**config.mk**
```make
export PLATFORM = ihp-sg13g2
export DESIGN_NAME = div_bfloat16_seq
export DESIGN_NICKNAME = d
export VERILOG_FILES = /design/src/rtl/div_bfloat16_seq.sv
export SDC_FILE = /design/constraint.sdc
export NUM_CORES = 1
export LEC_CHECK = 0
export BUFFER_PORTS_ARGS = -buffer_cell sg13g2_buf_4
export CORE_AREA = 25 25 199 202
export DETAILED_ROUTE_END_ITERATION = 8
export DIE_AREA = 0 0 224 227
export PLACE_DENSITY_LB_ADDON = 0.12
export REMOVE_ABC_BUFFERS = 1
export SLEW_MARGIN = 20
export SYNTH_ARGS = -nofsm -noshare
export SYNTH_HDL_FRONTEND = slang
export SYNTH_SLANG_ARGS = --single-unit
```
**constraint.sdc**
```tcl
create_clock -name clk -period 1.8 [get_ports clk]
set_input_delay 0.36 -clock clk [delete_from_list [all_inputs] [get_ports clk]]
set_output_delay 0.36 -clock clk [all_outputs]
set_load 0.01 [all_outputs]
```
**src/rtl/div_bfloat16_seq.sv**
```systemverilog
// Sequential bfloat16 divider: restoring radix-2 significand division, one quotient
// bit per clock, fixed latency for every operand class, valid/ready on both sides.
module div_bfloat16_seq #(
  parameter int N_SIG  = 7,
  parameter int N_EXP  = 8,
  parameter int N_DATA = N_EXP + N_SIG + 1
) (
  input  logic              clk,
  input  logic              rst,
  input  logic              in_valid,
  output logic              in_ready,
  input  logic [N_DATA-1:0] a,
  input  logic [N_DATA-1:0] b,
  input  logic [2:0]        rnd,
  output logic              out_valid,
  input  logic              out_ready,
  output logic [N_DATA-1:0] o,
  output logic [7:0]        status
);

  localparam int BIAS = 2 ** (N_EXP - 1) - 1;
  localparam int MW   = N_SIG + 1;
  localparam int QW   = N_SIG + 2;
  localparam int RW   = N_SIG + 3;
  localparam int EW   = N_EXP + 2;
  localparam int CW   = $clog2(N_SIG + 2);
  localparam logic [CW-1:0]        CNT_LAST = CW'(N_SIG + 1);
  localparam logic signed [EW-1:0] EMAX     = EW'(2 ** N_EXP - 1);
  localparam logic [N_EXP-1:0]     EXP_ONES = '1;
  localparam int S_ZERO = 0, S_INF = 1, S_INV = 2, S_TINY = 3;
  localparam int S_HUGE = 4, S_INEX = 5, S_DIVZ = 7;

  typedef enum logic [2:0] {IDLE, UNPACK, ITER, ROUND, DONE} state_t;

  state_t state_r, state_nxt;

  logic [N_DATA-1:0]     a_r, b_r;
  logic [2:0]            rnd_r;
  logic                  sign_r;
  logic signed [EW-1:0]  exp_r;
  logic [MW-1:0]         mb_r;
  logic [RW-1:0]         rem_r;
  logic [QW-1:0]         q_r;
  logic [CW-1:0]         cnt_r;
  logic                  cls_nan, cls_divz, cls_inf, cls_zero;
  logic [N_DATA-1:0]     o_r;
  logic [7:0]            status_r;

  logic [N_EXP-1:0]      ea, eb;
  logic [N_SIG-1:0]      fa, fb;
  logic [MW-1:0]         ma, mb;
  logic                  adj;
  logic [RW-1:0]         rem0;
  logic signed [EW-1:0]  e0;
  logic                  a_nan, a_inf, a_zero, b_nan, b_inf, b_zero;

  logic                  ge;
  logic [RW-1:0]         diff;

  logic                  guard, sticky, lsb, round_up, carry;
  logic [QW-1:0]         sum;
  logic [N_SIG-1:0]      mant;
  logic signed [EW-1:0]  e_fin;
  logic [N_DATA-1:0]     o_nxt;
  logic [7:0]            status_nxt;

  always_ff @(posedge clk) begin
    if (rst) state_r <= IDLE;
    else     state_r <= state_nxt;
  end

  always_comb begin
    state_nxt = state_r;
    case (state_r)
      IDLE:    if (in_valid) state_nxt = UNPACK;
      UNPACK:  state_nxt = ITER;
      ITER:    if (cnt_r == CNT_LAST) state_nxt = ROUND;
      ROUND:   state_nxt = DONE;
      DONE:    if (out_ready) state_nxt = IDLE;
      default: state_nxt = IDLE;
    endcase
  end

  always_comb begin
    in_ready  = (state_r == IDLE) && !rst;
    out_valid = (state_r == DONE);
  end

  // Operand decode; a zero exponent field flushes the operand to zero.
  always_comb begin
    ea     = a_r[N_DATA-2 -: N_EXP];
    eb     = b_r[N_DATA-2 -: N_EXP];
    fa     = a_r[N_SIG-1:0];
    fb     = b_r[N_SIG-1:0];
    ma     = (ea == '0) ? '0 : {1'b1, fa};
    mb     = (eb == '0) ? '0 : {1'b1, fb};
    adj    = (ma < mb);
    rem0   = adj ? {1'b0, ma, 1'b0} : {2'b00, ma};
    e0     = EW'(ea) - EW'(eb) + EW'(BIAS) - EW'(adj);
    a_zero = (ea == '0);
    b_zero = (eb == '0);
    a_nan  = (ea == EXP_ONES) && (fa != '0);
    b_nan  = (eb == EXP_ONES) && (fb != '0);
    a_inf  = (ea == EXP_ONES) && (fa == '0);
    b_inf  = (eb == EXP_ONES) && (fb == '0);
  end

  always_comb begin
    ge   = (rem_r >= {2'b00, mb_r});
    diff = ge ? (rem_r - {2'b00, mb_r}) : rem_r;
  end

  // Rounding and final classification, highest-priority special case first.
  always_comb begin
    guard = q_r[0];
    lsb   = q_r[1];
    sticky = (rem_r != '0);
    case (rnd_r)
      3'd1:    round_up = 1'b0;
      3'd2:    round_up = !sign_r && (guard || sticky);
      3'd3:    round_up = sign_r && (guard || sticky);
      3'd4:    round_up = guard;
      default: round_up = guard && (sticky || lsb);
    endcase
    sum   = {1'b0, q_r[QW-1:1]} + QW'(round_up);
    carry = sum[QW-1];
    mant  = carry ? sum[N_SIG:1] : sum[N_SIG-1:0];
    e_fin = exp_r + EW'(carry);

    o_nxt              = {sign_r, e_fin[N_EXP-1:0], mant};
    status_nxt         = '0;
    status_nxt[S_INEX] = guard || sticky;
    if (cls_nan) begin
      o_nxt             = {1'b0, EXP_ONES, 1'b1, {(N_SIG-1){1'b0}}};
      status_nxt        = '0;
      status_nxt[S_INV] = 1'b1;
    end else if (cls_divz) begin
      o_nxt              = {sign_r, EXP_ONES, {N_SIG{1'b0}}};
      status_nxt         = '0;
      status_nxt[S_INF]  = 1'b1;
      status_nxt[S_DIVZ] = 1'b1;
    end else if (cls_inf) begin
      o_nxt             = {sign_r, EXP_ONES, {N_SIG{1'b0}}};
      status_nxt        = '0;
      status_nxt[S_INF] = 1'b1;
    end else if (cls_zero) begin
      o_nxt              = {sign_r, {(N_DATA-1){1'b0}}};
      status_nxt         = '0;
      status_nxt[S_ZERO] = 1'b1;
    end else if (e_fin >= EMAX) begin
      status_nxt         = '0;
      status_nxt[S_HUGE] = 1'b1;
      status_nxt[S_INEX] = 1'b1;
      if ((rnd_r == 3'd1) || (rnd_r == 3'd2 && sign_r) || (rnd_r == 3'd3 && !sign_r)) begin
        o_nxt = {sign_r, EXP_ONES - 1'b1, {N_SIG{1'b1}}};
      end else begin
        o_nxt             = {sign_r, EXP_ONES, {N_SIG{1'b0}}};
        status_nxt[S_INF] = 1'b1;
      end
    end else if (e_fin <= 0) begin
      o_nxt              = {sign_r, {(N_DATA-1){1'b0}}};
      status_nxt         = '0;
      status_nxt[S_ZERO] = 1'b1;
      status_nxt[S_TINY] = 1'b1;
      status_nxt[S_INEX] = 1'b1;
    end
  end

  // The iteration runs for special cases too, so latency never depends on the operands.
  always_ff @(posedge clk) begin
    if (rst) begin
      o_r      <= '0;
      status_r <= '0;
    end else begin
      case (state_r)
        IDLE: if (in_valid) begin
          a_r   <= a;
          b_r   <= b;
          rnd_r <= rnd;
        end
        UNPACK: begin
          sign_r   <= a_r[N_DATA-1] ^ b_r[N_DATA-1];
          exp_r    <= e0;
          mb_r     <= mb;
          rem_r    <= rem0;
          q_r      <= '0;
          cnt_r    <= '0;
          cls_nan  <= a_nan || b_nan || (a_zero && b_zero) || (a_inf && b_inf);
          cls_divz <= b_zero && !a_inf;
          cls_inf  <= a_inf;
          cls_zero <= a_zero || b_inf;
        end
        ITER: begin
          rem_r <= diff << 1;
          q_r   <= {q_r[QW-2:0], ge};
          cnt_r <= cnt_r + 1'b1;
        end
        ROUND: begin
          o_r      <= o_nxt;
          status_r <= status_nxt;
        end
        default: ;
      endcase
    end
  end

  assign o      = o_r;
  assign status = status_r;

endmodule

```
# Word-level counts from Yosys, hierarchy flattened
# Cells that the tools add are included.
# Widths: inputs -> output; s select.
# classes
add_sub_neg,7
magnitude_cmp,4
n_reduce_logical,37
mux,27
bitwise,2
eq_ne,14
# ops
cell,n
$mux 15,5
$mux 8,5
$mux 6,4
$pmux 10 s2,1
$mux 9,2
$pmux 9 s2,1
$eq 8x8->1 const B,2
$logic_not 8->1,2
$mux 16,1
$pmux 3 s5,1
$logic_not 7->1,2
$reduce_bool 7->1,2
$logic_and 1x1->1,13
$eq 3x2->1 const B,4
$add 10x1->10,1
$add 9x8->10 const B,1
$ge 10x8->1,1
$ge 10x9->1 const B,1
$le 10x1->1 const B,1
$reduce_bool 10->1,1
$sub 10x1->10,1
$add 8x1->9,1
$mux 3,3
$sub 8x8->9,1
other kinds (20),34
# totals
elab_cells,107
regBits,108
output_inout_bits,26

# Logic depth before layout (Yosys ltp)
# Gate-level depths: netlist (run 1).
# logic_depth
ltp_word,13
ltp_mapped,15

# Worst setup path before layout (run 1)
# Ideal clock, no wire load.
# synth_path
path_kind,register to register
start,reg a_r[8]
end,reg exp_r[9]
slack_ps,-23
n_path_buf,5
arrival_time_ps,1693
stages_incl_launch_ff,16
required_time_ps,1670
setup_time_ps,130
path_cell_list,dfrbpq_1 buf_16 or4_1 buf_4 nor2_2 buf_8 nand3_1 and4_1 nor3_1 a221oi_1 buf_4 nand3b_1 buf_4 nor3_1 nor3_2 o21ai_1
# synth_via
elab_chain_len,4
elab_cells_between_ends,6
classes_between,3 x add/sub; 1 x order compare; 1 x mux; 1 x reduce/logical
# synth_lines
element,line,rtl
start: declaration,37,"logic [N_DATA-1:0] a_r, b_r;"
start signal: assignment,177,a_r <= a;
branches (longest 3 deep; another with $add 9x8->10),n/a,
$sub 10x1->10 (*),99,e0 = EW'(ea) - EW'(eb) + EW'(BIAS) - EW'(adj);
end signal: assignment,183,exp_r <= e0;
end: declaration,40,logic signed [EW-1:0] exp_r;
# Mark *: on every way between the ends.
# A chain may end at the register's enable or synchronous reset.

# Worst setup path in the final report (run 1)
# layout_path
start,reg a_r[9]
end,reg exp_r[9]
# Same word-level chain as after synthesis.

==> flow_summary_export.csv, run 1 <==
group,metric,value,unit
run_status,status,"complete, but fails checks",
run_status,violations,"fanout limit, setup timing",
setup_path,reg2reg_slack,-30,ps
layout,drive_gt1_share,12.2,%
setup_path,end_kind,"register",
cts,ctsHoldBuffers,0,
detailed_routing,first_pass_iters,4,
setup_path,rr_endpoint,"exp_r[9]",
setup_path,cp.arrival,2000,ps
min_path,whs_path_depth,2,
die,core-area,30100,sq um
min_path,hold_path.class,"input pin to register",
die,pin_count,65,
place,placed_area,13800,sq um
setup_path,cp.depth,12,
setup_path,cpPeakStageDelay,300,ps
synth,ys.flop_type,"dfrbpq_1",
setup_path,reg2reg_depth,12,
sta,slew_violations,0,
sta,finalHoldViolations,0,
setup_path,timing.critical_path.buf_inv,2,
synth,synth_commonest_cells,"dfrbpq_1 (107), o21ai_1 (73), nand2_1 (61), inv_1 (54)",
setup_path,crit_chain,"or4_1, o21ai_1, buf_1, a221oi_1, a221oi_1, a21o_2, a221oi_1, nand3b_1, buf_2, a21oi_1, nor3_2, o21ai_1",
grt,grt_remaining_overflow,0,
layout,fin_cells,1034,
grt,grt_pass1_wl,37.5,mm
synth,synth_top_cell_by_area,"dfrbpq_1",
layout,fillers,1791,
setup_path,startpoint_type,"register",
die,rows,46,
setup_path,critical-path-top-delay-family,"compound AO/OA/AOI/OAI gates",
pwr,power.density,664,nW/um^2
detailed_routing,vias_per_cell,5.71,
sta,setup_viol,4,
sta,slew-limit-headroom,87.3,%
grt,track_usage,6.22,%
setup_path,path_class,"register to register",
detailed_routing,routed_wl,23.7,mm
sta,drv_fanout,1,
setup_path,cp_max_fo,4,
cts,htreeDepth,4,
cts,clockBufferDepth,2,
synth,avgSynthCellArea,15.5,sq um
setup_path,critPathRequiredTime,1970,ps
sta,worstMarginPinSlew,319,ps
place,dpl.cell_count,976,
synth,yosysTopAreaCellShare,43.8,%
pwr,ir_drop,31.5,mV
place,gp_congestion,0.497,
layout,nets,1070,
die,tapCellCount,0,
pwr,finalPower,9.93,mW
pwr,p_leak,1020,nW
cts,clk_pin_slew,30,ps
pwr,power_frac_comb,35.4,%
place,io_buffers,63,
grt,grt_pass1_vias,6014,
setup_path,endpoint,"exp_r[9]",
pwr,switching_share,29.1,%
die,die_h,227,um
pwr,p_clk_share,20.5,%
synth,synthTopCellsByArea,"dfrbpq_1 (44%), mux2_1 (6.5%), o21ai_1 (5.5%)",
synth,synth.distinct_cells,39,
setup_path,cp-startpoint,"a_r[9]",
grt,antenna_found_initial,0,
cts,cts_made_buffers,17,
die,die_w,224,um
detailed_routing,ant_nets,0,
pwr,switchingPower,2.89,mW
layout,areaGrowthSynthToFinish,25.0,%
die,start_util,39.7,%
synth,yosysSeqAreaShare,43.8,%
layout,fin_util,49.6,%
flow_run,drv_cap,0,
sta,grt_setup_unrepaired,"yes",
detailed_routing,wl_per_cell,22.9,um
cts,clock_sinks,107,
synth,synthCells,772,
sta,fin_crit_sh,102,%
synth,synth_most_common_cell,"dfrbpq_1",
layout,multiInputGateArea,5850,sq um
setup_path,worst_path_max_delay_cell,"or4_1",
synth,yosys_warnings,1,
detailed_routing,drt-initial-drc-count,266,
sta,setup_ws,-27.8,ps
synth,synth_seq_cells,107,
pwr,internal_power,7.04,mW
setup_path,r2r_start,"a_r[9]",
synth,syn-cell-area,12000,sq um
sta,skew,2.44,ps
sta,max_freq,0.547,GHz
detailed_routing,vias,5901,
cts,cts_tree,"done",
sta,tns,-85.1,ps
die,dieArea,50800,sq um
setup_path,path_common_cell,"a221oi_1",
layout,final_design_area_no_fill,14900,sq um
detailed_routing,route.detailed.drc,0,
cts,cts_root_buf,"buf_8",
layout,antenna_cells,0,
grt,grt_max_degree,17,
layout,regArea,5250,sq um
place,dp_hpwl,18.9,mm
sta,period_needed,1830,ps
cts,clock_latency,300,ps
pwr,seqPwrFrac,44.1,%
==> final cells by class <==
class | instances | area share, %
flip-flops and latches | 107 | 35.1
repair buffers | 198 | 13.3
clock inverters | 5 | 0.182
clock buffers | 17 | 5.01
multi-input cells | 545 | 39.1
tie cells | 108 | 5.24
inverters | 54 | 1.97
==> layer usage <==
| layer | vias up | wire (um) | track usage [%] |
|---|---|---|---|
| Metal5 | - | 0 | 0 |
| Metal4 | 0 | 470 | 0.00861 |
| Metal3 | 96 | 10700 | 10.2 |
| Metal2 | 2654 | 12600 | 15.3 |
| Metal1 | 3151 | - | - |
==> worst min-delay path by stage <==
stage | start | slack, ps | end
6_report | rst | 220 | o[5]
3_3_place_gp | rem_r[9] | 270 | rem_r[9]
4_1_cts | rst | 190 | o[5]
3_5_place_dp | rem_r[9] | 280 | rem_r[9]
5_1_grt | rst | 200 | o[5]
2_1_floorplan | rem_r[9] | 260 | rem_r[9]
==> power groups by stage <==
stage	clock, mW	combinational (mW)	sequential, mW
6_report	2.04	3.51	4.38
2_1_floorplan	0	2.16	4.41
3_5_place_dp	0	3.20	4.40
5_1_grt	2.18	3.89	4.44
3_3_place_gp	0	3.12	4.38
4_1_cts	2.10	3.25	4.37
==> registers in the layout, indices dropped and copies added, names as in the netlist <==
| register | cells |
|---|---|
| state_r | 3 |
| cls_inf | 1 |
| status | 7 |
| cnt_r | 4 |
| cls_divz | 1 |
| exp_r | 10 |
| rnd_r | 3 |
| o | 16 |
| rem_r | 10 |
| mb_r | 8 |
| a_r | 16 |
| cls_nan | 1 |
| b_r | 16 |
| cls_zero | 1 |
| sign_r | 1 |
| q_r | 9 |
==> cells by family (layout without fill, tap and decap cells) <==
| group | Yosys count | after routing | share of synthesized area, % |
|---|---|---|---|
| and+or+nand+nor | 289 | 289 | 22.0 |
| AOI/OAI and AO/OA | 166 | 166 | 14.0 |
| buffers and inverters | 118 | 274 | 7.73 |
| DFF | 107 | 107 | 43.8 |
| xor gates and xnor gates | 47 | 47 | 5.71 |
| muxes | 43 | 43 | 6.53 |
| other | 2 | 108 | 0.121 |
==> worst reg2reg max path, stage delays in order (launching register included) <==
cell      delay (ps)
dfrbpq_1         170
or4_1            300
o21ai_1          150
buf_1            100
a221oi_1          70
a221oi_1         140
a21o_2           130
a221oi_1         100
nand3b_1         150
buf_2            120
a21oi_1          100
nor3_2            70
o21ai_1           90
==> cells in the final DEF, fill, tap and decap left out, drive strengths merged, types with 37 or more instances in the layout <==
cell / instances
nor2: 47
buf: 215
a21oi: 45
inv: 59
mux2: 43
o21ai: 73
nand2b: 37
tiehi: 107
nand2: 62
dfrbpq: 107
==> stage by stage <==
step,hold slack (ps),setup slack [ps]
floorplan,261,-208
global placement,272,9.11
detailed placement,283,-73.6
CTS,194,-20.0
global route,195,-147
finish,223,-27.8
==> what timing repair did <==
item,in CTS,in global routing
gates resized for setup,4,21
endpoints found under the setup margin,11,35
setup buffers,7,30
pin swaps,9,32
No activity file was read; power rests on OpenSTA's default activity.
==> inputs of run 2 (changes only) <==
==> constraint.sdc (replaced) <==
create_clock -name clk -period 1.76 [get_ports clk]
set_input_delay 0.352 -clock clk [delete_from_list [all_inputs] [get_ports clk]]
set_output_delay 0.352 -clock clk [all_outputs]
set_load 0.01 [all_outputs]
==> run 2 against run 1 <==
  * The flow still finishes with violations (fanout limit, setup timing)
  * Register-to-register slack barely moved
  * Combinational power rose by 2%
  * Utilization about the same
  * Via count rose by 1.8%
  * Setup slack got worse by 14 ps
  * Non-clock buffer count down 8
  * Total power is 1.9% higher
  * Critical path depth is 2 lower
  * Critical endpoint is now rem_r[2]
==> flow_summary_export.csv, run 2 (same netlist as run 1, synthesis figures left out) <==
group,metric,value,unit
layout,areaGrowthSynthToFinish,25.0,%
setup_path,cpPeakStageDelay,250,ps
setup_path,cp.arrival,1980,ps
sta,slew_violations,0,
run_status,status,"complete, but fails checks",
die,core-area,30100,sq um
cts,ctsHoldBuffers,0,
layout,nets,1062,
grt,grt_pass1_wl,37.4,mm
cts,clk_pin_slew,30,ps
die,rows,46,
min_path,hold_path.class,"input pin to register",
sta,grt_setup_unrepaired,"yes",
flow_run,drv_cap,0,
grt,track_usage,6.21,%
die,start_util,39.7,%
detailed_routing,first_pass_iters,4,
setup_path,critPathRequiredTime,1940,ps
die,pin_count,65,
cts,clockBufferDepth,2,
sta,max_freq,0.555,GHz
setup_path,worst_path_max_delay_cell,"a221oi_1",
detailed_routing,drt-initial-drc-count,274,
setup_path,timing.critical_path.buf_inv,0,
pwr,p_leak,1030,nW
grt,grt_remaining_overflow,0,
pwr,finalPower,10.1,mW
detailed_routing,ant_nets,0,
sta,finalHoldViolations,0,
die,die_w,224,um
cts,cts_tree,"done",
place,dp_slack,-104,ps
detailed_routing,vias_per_cell,5.86,
die,dieArea,50800,sq um
cts,cts_root_buf,"buf_8",
detailed_routing,wl_per_cell,23.2,um
sta,drv_fanout,1,
sta,slew-limit-headroom,83.0,%
pwr,ir_drop,7.52,mV
cts,htreeDepth,4,
setup_path,cp_max_fo,7,
detailed_routing,drt-metal2-wl,12.2,mm
detailed_routing,dr_wl_metal3,10.8,mm
layout,final_cell_mix,"tiehi (107), dfrbpq_1 (104), buf_1 (100), o21ai_1 (73), buf_4 (72)",
detailed_routing,wl_metal4,799,um
sta,fin_crit_sh,102,%
sta,worstMarginPinSlew,425,ps
layout,mostFrequentLayoutCell,"tiehi",
grt,grt_pass1_vias,5967,
grt,grt_max_degree,17,
grt,antenna_found_initial,0,
place,dp_hpwl,19.2,mm
sta,setup_viol,9,
place,dpl.cell_count,981,
layout,antenna_cells,0,
setup_path,path_common_cell,"a221oi_1",
setup_path,critical-path-top-delay-family,"compound AO/OA/AOI/OAI gates",
setup_path,path_class,"register to register",
detailed_routing,vias,6008,
layout,fin_cells,1026,
place,gp_congestion,0.496,
pwr,power.density,677,nW/um^2
setup_path,end_kind,"register",
sta,skew,4.59,ps
layout,drive_gt1_share,12.8,%
setup_path,startpoint_type,"register",
die,tapCellCount,0,
sta,setup_ws,-41.6,ps
run_status,violations,"fanout limit, setup timing",
sta,period_needed,1800,ps
die,die_h,227,um
cts,cts_made_buffers,17,
detailed_routing,route.detailed.drc,0,
place,io_buffers,63,
cts,clock_sinks,107,
detailed_routing,routed_wl,23.8,mm
setup_path,crit_chain,"nand2b_1, a221oi_1, a21o_1, nand3_1, a221oi_1, o21ai_1, nor2b_2, or2_1, a221oi_1, a21oi_1",
cts,clock_latency,300,ps
[run 2: cell types whose count changed in the layout (fill, tap and decap cells not counted), sizes merged]
cell and delta:
buf -8
[run 2: layout make-up]
class,instances,area [sq um]
Sequential cell,107,5250
Clock buffer,17,749
Timing Repair Buffer,190,1990
Fill cell,1757,15200
Inverter,54,294
Multi-Input combinational cell,545,5850
Tie cell,108,784
Clock inverter,5,27.2
[run 2: per-layer routing]
layer | GRT usage (%) | share of wire, % | vias to the layer above
Metal2 | 15.1 | 51 | 2712
Metal3 | 10.2 | 46 | 166
Metal1 | - | - | 3130
Metal4 | 0.0689 | 3.4 | 0
Metal5 | 0 | 0 | -
[run 2: metrics by stage]
step           setup TNS [ps]  hold slack [ps]  cell area (sq um)  util [%]
6_report                 -186              243              14900      49.6
4_1_cts                  -167              212              14700      48.9
3_5_place_dp             -594              287              13900      46.1
3_3_place_gp            -63.8              274              13900      46.1
5_1_grt                 -1690              210              14900      49.6
2_1_floorplan           -4080              261              12100         -
[run 2: power by group]
part / total [mW] / internal [mW] / switching, mW
clock network: 2.09 / 1.37 / 0.719
registers: 4.46 / 4.10 / 0.358
logic: 3.57 / 1.71 / 1.86
total: 10.1 / 7.17 / 2.94
[run 2: final timing paths]
path / slack (ps) / startpoint / to / cells after the start
setup / recovery: -40 / mb_r[1] / rem_r[2] / 10
hold reg to reg: 290 / rem_r[9] / rem_r[9] / 2
setup reg to reg: -40 / mb_r[1] / rem_r[2] / 10
hold / removal: 240 / b[1] / b_r[1] / 2
[run 2: what timing repair did]
item / 4_1_cts / 5_1_grt
gates resized for setup: 5 / 15
setup buffers: 6 / 17
hold endpoints to repair: 0 / 0
pin swaps: 11 / 26
endpoints found under the setup margin: 11 / 36
==> inputs of run 3 (changes only) <==
--- a/config.mk
+++ b/config.mk
@@ -6,9 +6,9 @@
 export NUM_CORES = 1
 export LEC_CHECK = 0
 export BUFFER_PORTS_ARGS = -buffer_cell sg13g2_buf_4
-export CORE_AREA = 25 25 199 202
+export CORE_AREA = 25 25 226 229
 export DETAILED_ROUTE_END_ITERATION = 8
-export DIE_AREA = 0 0 224 227
+export DIE_AREA = 0 0 251 254
 export PLACE_DENSITY_LB_ADDON = 0.12
 export REMOVE_ABC_BUFFERS = 1
 export SLEW_MARGIN = 20
==> run 3 against run 2 <==
  * Flip-flop and latch count did not move
  * Global-route usage decreased by 0.98 points
  * The run still ends with fanout limit, setup timing unresolved
  * Via count fell by 3.1%
  * Total power up 1.3%
  * Sequential power barely moved
  * Non-clock buffer count increased by 36
  * Critical path depth increased by 2
  * Clock skew rose by 19 ps
  * Critical endpoint is now exp_r[8]
  * Die area rose by 25%
==> flow_summary_export.csv, run 3 (same netlist as run 1, synthesis figures left out) <==
group,metric,value,unit
run_status,status,"complete, but fails checks",
run_status,violations,"fanout limit, setup timing",
die,start_util,29.8,%
min_path,hp-start,"a[1]",
layout,final_cell_mix,"buf_1 (137), tiehi (107), dfrbpq_1 (100), o21ai_1 (73), buf_4 (70)",
setup_path,path_class,"register to register",
pwr,p_clk_share,20.5,%
setup_path,startpoint_type,"register",
cts,cts_root_buf,"buf_8",
layout,fin_cells,1062,
place,gp_congestion,0.523,
grt,grt_remaining_overflow,0,
min_path,hold_path.class,"input pin to register",
cts,clock_latency,310,ps
place,dp_hpwl,20.1,mm
setup_path,cp_max_fo,4,
cts,clock_sinks,107,
pwr,switchingPower,2.97,mW
die,dieArea,63800,sq um
min_path,hold_end,"a_r[1]",
pwr,power_frac_comb,35.8,%
layout,fin_util,37.9,%
detailed_routing,first_pass_iters,4,
setup_path,r2r_start,"a_r[13]",
detailed_routing,drt-initial-drc-count,233,
layout,mostFrequentLayoutCell,"buf_1",
sta,fin_crit_sh,105,%
die,tapCellCount,0,
sta,period_needed,1850,ps
sta,drv_fanout,1,
setup_path,end_kind,"register",
sta,setup_viol,7,
sta,slew_violations,0,
detailed_routing,vias_per_cell,5.48,
sta,skew,23.3,ps
pwr,ir_drop,49.3,mV
detailed_routing,route.detailed.drc,0,
detailed_routing,routed_wl,25.0,mm
cts,clockBufferDepth,2,
sta,finalHoldViolations,0,
detailed_routing,vias,5822,
sta,hold_ws,232,ps
flow_run,drv_cap,0,
pwr,switching_share,29.0,%
cts,clk_pin_slew,30,ps
grt,track_usage,5.23,%
die,pin_count,65,
pwr,power.density,674,nW/um^2
pwr,seqPwrFrac,43.6,%
detailed_routing,wl_per_cell,23.5,um
setup_path,cp.arrival,2010,ps
sta,max_freq,0.540,GHz
cts,htreeDepth,4,
setup_path,reg2reg_slack,-90,ps
cts,cts_tree,"done",
layout,drive_gt1_share,13.2,%
grt,grt_pass1_vias,6014,
place,placed_area,14100,sq um
cts,cts_made_buffers,17,
sta,worstMarginPinSlew,287,ps
die,die_w,251,um
place,io_buffers,63,
sta,setup_ws,-92.3,ps
grt,grt_pass1_wl,38.6,mm
detailed_routing,ant_nets,0,
layout,final_design_area_no_fill,15200,sq um
layout,areaGrowthSynthToFinish,27.1,%
grt,antenna_found_initial,0,
sta,tns,-382,ps
setup_path,reg2reg_depth,12,
setup_path,critPathRequiredTime,1920,ps
die,die_h,254,um
layout,antenna_cells,0,
setup_path,rr_endpoint,"exp_r[8]",
die,rows,53,
grt,grt_max_degree,17,
place,dpl.cell_count,1013,
sta,grt_setup_unrepaired,"yes",
min_path,whs_path_depth,2,
layout,nets,1098,
cts,ctsHoldBuffers,0,
pwr,internal_power,7.27,mW
pwr,p_leak,1620,nW
die,core-area,40100,sq um
sta,slew-limit-headroom,88.6,%
run 3: worst max path at each step:
stage	cells after the start	endpoint	start
6_report	12	exp_r[8]	a_r[13]
5_1_grt	12	exp_r[8]	a_r[13]
4_1_cts	10	exp_r[8]	a_r[13]
3_5_place_dp	11	exp_r[8]	a_r[11]
3_3_place_gp	11	rem_r[2]	a_r[11]
2_1_floorplan	10	exp_r[8]	b_r[7]
run 3: critical path, cell delays in order, from the launching register on:
cell and delay, ps:
dfrbpq_1 180, or4_1 270, o21ai_1 160, nand3_1 120, a221oi_1 210, a21o_2 140
a221oi_1 100, nand3b_1 140, buf_2 110, buf_1 80, nor3_2 80, nor3_2 60
a22oi_1 80
run 3: routing by layer:
metal / vias up / share of wire (%) / wire (um) / track usage (%)
Metal3: 46 / 49 / 12200 / 9.48
Metal4: 0 / 1.1 / 269 / 0
Metal2: 2574 / 50 / 12600 / 11.6
Metal1: 3202 / - / - / -
Metal5: - / 0 / 0 / 0
run 3: power groups by stage:
stage | clock network [mW] | logic (mW) | registers, mW
finish | 2.10 | 3.67 | 4.47
global route | 2.25 | 4.11 | 4.55
CTS | 2.17 | 3.46 | 4.46
detailed placement | 0 | 3.44 | 4.49
global placement | 0 | 3.43 | 4.49
floorplan | 0 | 2.21 | 4.51
run 3: repair_timing:
action	4_1_cts	5_1_grt
setup buffers	4	26
endpoints found under the setup margin	9	37
pin swaps	7	32
gates resized for setup	1	33
run 3: cell type report:
class,count,area [sq um]
timing repair buffer,226,2230
clock inverter,5,27.2
fill,2640,24900
tie,108,784
multi-input combinational,545,5860
inverter,54,294
clock buffer,17,749
sequential,107,5250
run 3: per-stage QoR:
| step | power, mW | setup slack [ps] |
|---|---|---|
| after floorplan | 6.72 | -248 |
| after global placement | 7.92 | -41.9 |
| after detailed placement | 7.93 | -61.1 |
| after CTS | 10.1 | -49.5 |
| after global routing | 10.9 | -222 |
| final | 10.2 | -92.3 |
